$ cat src/rtl/tick_timer_pkg.sv
// Shared types and constants for the tick-driven delay timer.
package tick_timer_pkg;
    typedef enum logic {IDLE, RUN} state_t;

    localparam int CNT_W_DEF = 8;
    localparam int ZERO_CNT  = 0;
endpackage

$ cat src/rtl/tick_down_counter.sv
// Loadable down-counter that saturates at zero; clr wins over load, load over dec.
module tick_down_counter
    import tick_timer_pkg::*;
#(
    parameter int CNT_W = CNT_W_DEF
) (
    input  logic             clk,
    input  logic             reset,
    input  logic             load,
    input  logic [CNT_W-1:0] load_val,
    input  logic             dec,
    input  logic             clr,
    output logic [CNT_W-1:0] remaining,
    output logic             is_one
);
    localparam logic [CNT_W-1:0] ZERO = CNT_W'(ZERO_CNT);
    localparam logic [CNT_W-1:0] ONE  = CNT_W'(1);

    always_ff @(posedge clk or posedge reset) begin
        if (reset)
            remaining <= ZERO;
        else if (clr)
            remaining <= ZERO;
        else if (load)
            remaining <= load_val;
        else if (dec && remaining != ZERO)
            remaining <= remaining - ONE;
    end

    assign is_one = (remaining == ONE);
endmodule

$ cat src/rtl/tick_delay_timer.sv
// Programmable wait measured in tick pulses; one-cycle done on completion.
// Optional freeze input enabled by defining TICK_DELAY_TIMER_PAUSE_EN.
module tick_delay_timer
    import tick_timer_pkg::*;
#(
    parameter int CNT_W = CNT_W_DEF
) (
    input  logic             clk,
    input  logic             reset,
    input  logic             tick,
    input  logic             start,
    input  logic [CNT_W-1:0] duration,
    input  logic             abort,
`ifdef TICK_DELAY_TIMER_PAUSE_EN
    input  logic             pause,
`endif
    output logic             busy,
    output logic             done,
    output logic [CNT_W-1:0] remaining
);
    state_t state;
    logic   count_en, load, clr, is_one, complete, dur_zero;

`ifdef TICK_DELAY_TIMER_PAUSE_EN
    assign count_en = (state == RUN) && tick && !pause;
`else
    assign count_en = (state == RUN) && tick;
`endif

    assign dur_zero = (duration == CNT_W'(ZERO_CNT));
    assign load     = (state == IDLE) && start && !dur_zero;
    assign clr      = (state == RUN) && abort;
    // abort beats a coincident final tick, so no done in that case
    assign complete = count_en && is_one && !abort;

    tick_down_counter #(.CNT_W(CNT_W)) u_cnt (
        .clk      (clk),
        .reset    (reset),
        .load     (load),
        .load_val (duration),
        .dec      (count_en),
        .clr      (clr),
        .remaining(remaining),
        .is_one   (is_one)
    );

    always_ff @(posedge clk or posedge reset) begin
        if (reset) begin
            state <= IDLE;
            busy  <= 1'b0;
            done  <= 1'b0;
        end else begin
            done <= 1'b0;
            case (state)
                IDLE: begin
                    if (start) begin
                        if (dur_zero) begin
                            done <= 1'b1;
                        end else begin
                            state <= RUN;
                            busy  <= 1'b1;
                        end
                    end
                end
                RUN: begin
                    if (abort) begin
                        state <= IDLE;
                        busy  <= 1'b0;
                    end else if (complete) begin
                        state <= IDLE;
                        busy  <= 1'b0;
                        done  <= 1'b1;
                    end
                end
                default: begin
                    state <= IDLE;
                    busy  <= 1'b0;
                end
            endcase
        end
    end
endmodule

$ cat config.mk
export PLATFORM = asap7
export DESIGN_NAME = tick_delay_timer
export DESIGN_NICKNAME = d
export VERILOG_FILES = /design/src/rtl/tick_timer_pkg.sv /design/src/rtl/tick_down_counter.sv /design/src/rtl/tick_delay_timer.sv
export SDC_FILE = /design/constraint.sdc
export NUM_CORES = 1
export LEC_CHECK = 0
export ABC_CLOCK_PERIOD_IN_PS = 670
export BUFFER_PORTS_ARGS = -buffer_cell BUFx4_ASAP7_75t_R
export CAP_MARGIN = 20
export CORE_UTILIZATION = 40
export CORNER = TC
export CTS_CLUSTER_SIZE = 14
export DETAILED_ROUTE_END_ITERATION = 8
export PLACE_DENSITY = 0.66
export SYNTH_ARGS = -nofsm -noshare
export SYNTH_HDL_FRONTEND = slang
export SYNTH_SLANG_ARGS = --single-unit
$ cat constraint.sdc
# times in ps, capacitances in fF
create_clock -name clk -period 670 [get_ports clk]
set_input_delay 134 -clock clk [delete_from_list [all_inputs] [get_ports clk]]
set_output_delay 134 -clock clk [all_outputs]
set_load 1 [all_outputs]
==> results of run 1 <==
-- metal layers --
metal	GRT usage	wire (microns)	up-vias
M7	0	0	-
M6	0	0	0
M5	0.0266	12	0
M4	0.0174	25	13
M3	0.107	122	61
M2	0.135	105	531
M1	-	-	391
-- final cells by class --
class | count | share of cell area
multi-input combinational | 61 | 0.431
sequential | 11 | 0.264
inverter | 16 | 0.0442
tap | 38 | 0.0700
clock buffer | 4 | 0.0184
timing repair buffer | 22 | 0.142
tie | 11 | 0.0304
-- path summary, 6_finish.rpt --
path	from	endpoint	cells past startpoint
min in group asynchronous	reset	u_cnt.remaining[0]	2
max in group asynchronous	reset	u_cnt.remaining[4]	2
worst max register to register	u_cnt.remaining[0]	u_cnt.remaining[7]	4
worst max-delay path	u_cnt.remaining[0]	remaining[0]	2
worst min register to register	busy	busy	1
worst min-delay path	busy	busy	1
-- kinds of logic (layout without fill, tap and decap cells) --
family	after synthesis	in the layout	synth area share
other	1	11	0.00365
buffers and inverters	18	42	0.0780
DFF	11	11	0.348
and+or+nand+nor	31	31	0.246
AOI/OAI and AO/OA	29	29	0.311
xor gates and xnor gates	1	1	0.0134
-- sequential cells by signal, summed over array words and instances, names as in the netlist --
register / cells
u_cnt.remaining: 8
busy: 1
done: 1
state: 1
-- layout by cell type, fill, tap and decap left out, drive strengths merged, types with 3 or more instances in the layout --
cell type  netlist  layout
BUF              2      26
INV             16      16
DFFASRHQN       11      11
TIEHI            1      11
AO21             8       8
NAND2            6       6
AND2             5       5
AO32             5       5
AND4             5       5
AO22             5       5
AND3             4       4
OAI21            3       3
OR2              3       3
OR4              3       3
-- stage by stage --
| stage | cell area (sq um) | setup WS (ps) | hold slack [ps] | power, uW | instances |
|---|---|---|---|---|---|
| 3_3_place_gp | 15.5 | 324 | 57.8 | 96.2 | 159 |
| 6_report | 15.8 | 354 | 57.0 | 108 | 163 |
| 3_5_place_dp | 15.5 | 319 | 58.3 | 95.9 | 159 |
| 5_1_grt | 15.8 | 348 | 58.5 | 112 | 163 |
| 4_1_cts | 15.8 | 354 | 57.5 | 108 | 163 |
| 2_1_floorplan | 12.4 | 360 | 55.2 | 78.4 | 101 |
-- power groups by stage --
stage	Clock (uW)	Sequential [uW]	Combinational (uW)
6_report	12.7	34.8	60.8
5_1_grt	13.5	35.3	63.6
4_1_cts	12.9	34.6	60.9
3_5_place_dp	0	35.2	60.8
3_3_place_gp	0	35.1	61.2
2_1_floorplan	0	33.1	45.3
==> metrics.cfg, run 1 <==
[clock_network]
root_buffer=BUFx2
worstSkewPairLatency_ps=41
hold_buffers=0
cts-buffers-inserted=3
cts_buffer_depth=2
cts_resized=0
cts_tree=done
htree_levels=1
cts.sinks=11
clkTransAtPathRegs_ps=22
postCtsSetupBuffers=0

[power_and_ir_drop]
vdd_ir_drop_max_v=0.00231
power_leakage_uw=0.0109
swShare=0.394
comb_power_share=0.561
power.density_nw_per_um2=6840
p_clk_frac=0.117
p_sw_uw=42.7
internal_power_uw=65.6
sequentialPowerShare=0.321

[sta]
rsz0062_at_grt=false
setup_viol=0
worst_pin_slew_ps=98.0
relSlewSlack=0.694
hold_viol=0
clock_skew_ps=3.05
drv_slew=0
min_period_over_period=0.472
fmax_ghz=3.16
fin_tns_setup_ps=0
fin_crit_ps=316

[finish]
final_nets=139
multi_input_area_sq_um=6.82
fin_util=0.571
antenna_cells=0
regArea_sq_um=4.17
area_growth_pct=32.2
drive_gt1_frac=0.376
n_fill_cell=174

[drt]
route.detailed.drc=0
postRouteAntennaNets=0
wl_microns=266
drtIter0Drc=25
drtPass1Iterations=4
vias_per_cell=6.11
vias=996
wl_per_cell_microns=1.63

[global_route]
track_usage=0.0583
grt_pass1_wl_microns=428
grt_overflow=0
grt_pass1_vias=952
grt_max_degree=13

[place]
hpwlAfterDp_microns=215
portBuffers=22
gp_congestion=0.511

[worst_setup_path]
crit_chain=INVx1 > BUFx4
crit_path_end_kind=output port
critical_path_required_ps=536
critPathLaunchType=register
cp_max_fo=6
r2r_slack_ps=395
crit_slowest_cell=DFFASRHQNx1
crit_family=flip-flops
crit_arrival_ps=182
path_class=reg -> out
cpPeakStageDelay_ps=80
cp_num_buf_inv=2

[synth]
synth_ff_type=DFFASRHQNx1
yosysWarningCount=1
synth_area_leaders=DFFASRHQNx1 (35%), AO21x1 (5.8%), INVx1 (5.8%)
synthCells=91
synthArstFlopShare=1.00
synth_seq_area_share=0.348
yosysTopAreaCellShare=0.348
synth.avg_cell_area_sq_um=0.132
synth.distinct_cells=31
syn_area_sq_um=12.0
synth_most_common_cell=INVx1
ys_ff_latch=11
synth_common_cells=INVx1 (16), DFFASRHQNx1 (11), AO21x1 (8)
synth_area_leader_cell=DFFASRHQNx1

[die]
dieArea_sq_um=55.8
start_util=0.432
dieWidth_microns=7.47
die_h_microns=7.47
ioPinCount=23
core_area_sq_um=27.7
rows=19

[job]
cap_violations=0

[outcome]
status=finished clean

[worst_hold_path]
hold_class=reg -> reg

Power figures use the tool's default switching activity.
==> run 2, diff against run 1 <==
ABC_CLOCK_PERIOD_IN_PS = 290   (was 670)
PLACE_DENSITY = 0.68   (was 0.66)
clock period = 290 ps   (was 670 ps; I/O delays follow)
==> run 2 against run 1 <==
Clock power rose by 130%. Wire length rose by 5.3%. Register-to-register slack got worse by 360 ps. Sequential cell count did not move. Die area did not move. Critical path depth rose by 2. Via count rose by 8.5%. Critical path type is now reg -> reg.
==> metrics.cfg, run 2 (synthesis gave the netlist of run 1 again) <==
[clock_network]
root_buffer=BUFx2
cts.sinks=11
cts-buffers-inserted=3
hold_buffers=0
htree_levels=1
cts_buffer_depth=2
clkTransAtPathRegs_ps=22
worstSkewPairLatency_ps=40
postCtsSetupBuffers=0
cts_resized=0
cts_tree=done

[sta]
min_period_over_period=0.893
fin_crit_ps=259
rsz0062_at_grt=false
worst_pin_slew_ps=97.6
hold-worst-slack_ps=42.7
fin_ws_ps=30.9
fin_tns_setup_ps=0
fmax_ghz=3.86
hold_viol=0
drv_slew=0
setup_viol=0
clock_skew_ps=2.85
relSlewSlack=0.695

[power_and_ir_drop]
power.density_nw_per_um2=16100
power_leakage_uw=0.0119
vdd_ir_drop_max_v=0.00637
p_clk_frac=0.110
internal_power_uw=164
p_sw_uw=103
comb_power_share=0.631
sequentialPowerShare=0.259
swShare=0.385

[drt]
drtIter0Drc=19
route.detailed.drc=0
vias_per_cell=6.32
wl_per_cell_microns=1.64
drtPass1Iterations=2
wl_microns=280
vias=1081
postRouteAntennaNets=0

[finish]
largest-register=u_cnt.remaining
final_nets=147
largest_reg_flops=8
n_fill_cell=158
multi_input_area_sq_um=6.82
final_common_cell=BUFx4
fin_util=0.596
antenna_cells=0
regArea_sq_um=4.17
area_growth_pct=38.0
final_cell_mix=BUFx4 (22), INVx1 (16), DFFASRHQNx1 (11), TIEHIx1 (11)
final_area_sq_um=16.5
drive_gt1_frac=0.414

[die]
ioPinCount=23
die_h_microns=7.47
start_util=0.432
dieWidth_microns=7.47
dieArea_sq_um=55.8
rows=19
core_area_sq_um=27.7

[worst_setup_path]
critical_path_required_ps=329
critPathLaunchType=register
crit_arrival_ps=298
crit_path_end_kind=register
cp_max_fo=9
path_class=reg -> reg

[place]
gp_congestion=0.506
hpwlAfterDp_microns=229
place_area_sq_um=16.2
pre_cts_ws_ps=19.9
portBuffers=22

[job]
cap_violations=0

[global_route]
grt_pass1_wl_microns=445
grt_overflow=0
grt_pass1_vias=994
track_usage=0.0606
grt_max_degree=12

[worst_hold_path]
hold_class=in -> async

[outcome]
status=finished clean

run 2: cell count changes in the layout (fill, tap and decap cells not counted), sizes merged:
| cell | change |
|---|---|
| BUF | +8 |
run 2: area by class of cell:
| class | instances | area share |
|---|---|---|
| multi-input combinational | 61 | 0.413 |
| sequential | 11 | 0.252 |
| timing repair buffer | 30 | 0.178 |
| tap | 38 | 0.0671 |
| inverter | 16 | 0.0424 |
| tie | 11 | 0.0291 |
| clock buffer | 4 | 0.0177 |
run 2: through the flow:
step	power (uW)	instances
after global routing	276	171
after detailed placement	237	167
after CTS	267	171
after floorplan	181	101
after global placement	237	167
final	267	171
run 2: worst max-delay path, cell delays in order (launching register included):
cell and delay, ps:
DFFASRHQNx1 67, AND4x2 46, AOI211x1 55, OA221x2 61, AO22x2 26
run 2: routing by layer:
metal  wire length [microns]  vias up  track usage  share of wire
M4                        28       15       0.0196           0.10
M6                         0        0            0              0
M2                       105      582        0.134           0.38
M1                         -      407            -              -
M3                       135       77        0.118           0.48
M5                        11        0       0.0251          0.039
M7                         0        -            0              0
run 2: power groups by stage:
stage	combinational, uW	sequential [uW]	clock [uW]
2_1_floorplan	105	76.5	0
3_3_place_gp	167	69.8	0
3_5_place_dp	167	70.0	0
4_1_cts	168	68.9	30.5
5_1_grt	174	70.0	31.9
6_report	168	69.0	29.3
run 2: worst paths after layout:
check	from	to	slack [ps]	cells after the start
max	u_cnt.remaining[7]	u_cnt.remaining[7]	31	4
min	reset	u_cnt.remaining[0]	43	2
max reg2reg	u_cnt.remaining[7]	u_cnt.remaining[7]	31	4
min reg2reg	busy	busy	57	1
max in group asynchronous	reset	u_cnt.remaining[4]	226	2
min in group clk	abort	busy	50	3
==> run 3, diff against run 2 <==
CTS_BUF_LIST = BUFx4_ASAP7_75t_R   (was unset)
PLACE_DENSITY = unset   (was 0.68)
PLACE_DENSITY_LB_ADDON = 0.1   (was unset)
==> run 3 against run 2 <==
Sequential cell count unchanged. Clock skew decreased by 1.1 ps. Register-to-register slack improved by 5 ps. Clock power increased by 37%. Hold slack got worse by 5.6 ps. Worst setup slack improved by 4.8 ps. Critical endpoint is now u_cnt.remaining[6]. Largest cell class unchanged. Largest power group unchanged. Highest routed layer unchanged.
==> metrics.cfg, run 3 (synthesis gave the netlist of run 1 again) <==
[drt]
vias=1071
wl_m4_microns=25
drtPass1Iterations=4
vias_per_cell=6.30
wl_m2_microns=94
drtIter0Drc=44
route.detailed.drc=0
wl_per_cell_microns=1.65
wl_microns=280
route.m3.wl_microns=137
postRouteAntennaNets=0

[clock_network]
clkTransAtPathRegs_ps=16
cts-buffers-inserted=3
root_buffer=BUFx4
cts_resized=0
cts.sinks=11
cts_buffer_depth=2
htree_levels=1
postCtsSetupBuffers=0
cts_tree=done
worstSkewPairLatency_ps=48
hold_buffers=0

[worst_setup_path]
crit_chain=OR2x2 > AOI211x1 > AO32x1 > AO22x2
cpPeakStageDelay_ps=85
crit_path_end_kind=register
crit_arrival_ps=286
timing.rr.end=u_cnt.remaining[6]
cp_num_buf_inv=0
cp_max_fo=9
r2r-start=state
critical_path_required_ps=322
path_class=reg -> reg
r2r_cells=4
crit_slowest_cell=DFFASRHQNx1
critPathLaunchType=register
r2r_slack_ps=36
crit_family=compound AO/OA/AOI/OAI gates

[power_and_ir_drop]
power_leakage_uw=0.0120
power.density_nw_per_um2=16700
vdd_ir_drop_max_v=0.00669
p_total_uw=276

[finish]
n_fill_cell=165
area_growth_pct=38.2
largest_reg_flops=8
final_common_cell=BUFx4
largest-register=u_cnt.remaining
final_cell_mix=BUFx4 (26), INVx1 (16), DFFASRHQNx1 (11), TIEHIx1 (11), AO21x1 (8)
final_nets=146
antenna_cells=0
drive_gt1_frac=0.409

[die]
dieArea_sq_um=55.8
ioPinCount=23
die_h_microns=7.47
dieWidth_microns=7.47
core_area_sq_um=27.7
rows=19
start_util=0.432

[sta]
hold_viol=0
worst_pin_slew_ps=94.3
clock_skew_ps=1.76
fin_tns_setup_ps=0
fmax_ghz=3.93
rsz0062_at_grt=false
fin_crit_ps=254
setup_viol=0
min_period_over_period=0.877
drv_slew=0
relSlewSlack=0.705

[global_route]
grt_max_degree=12
grt_overflow=0
grt_pass1_wl_microns=460
track_usage=0.0629
grt_pass1_vias=1036

[place]
hpwlAfterDp_microns=228
portBuffers=22
gp_congestion=0.482

[outcome]
status=finished clean

[job]
cap_violations=0

[worst_hold_path]
hold_class=in -> async

-- run 3: cell count changes in the layout (fill, tap and decap cells not counted) --
cell	delta
BUFx2	-4
BUFx3	-1
BUFx4	+4
-- run 3: how the worst max path moves through the flow --
stage	from	slack, ps	to	cells after the start
after floorplan	u_cnt.remaining[0]	42	u_cnt.remaining[7]	4
after global placement	duration[6]	38	u_cnt.remaining[2]	6
after detailed placement	duration[6]	38	u_cnt.remaining[6]	6
after CTS	state	36	u_cnt.remaining[6]	4
after global routing	state	29	u_cnt.remaining[6]	4
final	state	36	u_cnt.remaining[6]	4
-- run 3: area by class of cell --
type                    count  area [sq um]  area share
clock buffers               4         0.408      0.0247
flip-flops and latches     11          4.17       0.252
tie cells                  11         0.481      0.0291
repair buffers             29          2.86       0.173
multi-input cells          61          6.82       0.412
inverters                  16         0.700      0.0423
well taps                  38          1.11      0.0670
-- run 3: metrics by stage --
step	hold slack, ps	instances	utilization	worst slack, ps	instance area, sq um
6_report	37.1	170	0.597	35.7	16.5
5_1_grt	38.3	170	0.597	28.8	16.5
4_1_cts	38.5	170	0.597	35.8	16.5
3_5_place_dp	57.5	166	0.583	37.6	16.1
3_3_place_gp	57.8	166	0.583	37.8	16.1
2_1_floorplan	55.2	101	-	42.4	12.4
-- run 3: where the power goes --
part	internal (uW)	switching [uW]
registers	58.9	11.8
clock network	24.6	15.6
logic	90.6	74.7
-- run 3: routing by layer --
metal	share of wire	track usage
M7	0	0
M5	0.079	0.0392
M4	0.089	0.0174
M2	0.34	0.129
M6	0	0
M3	0.49	0.123
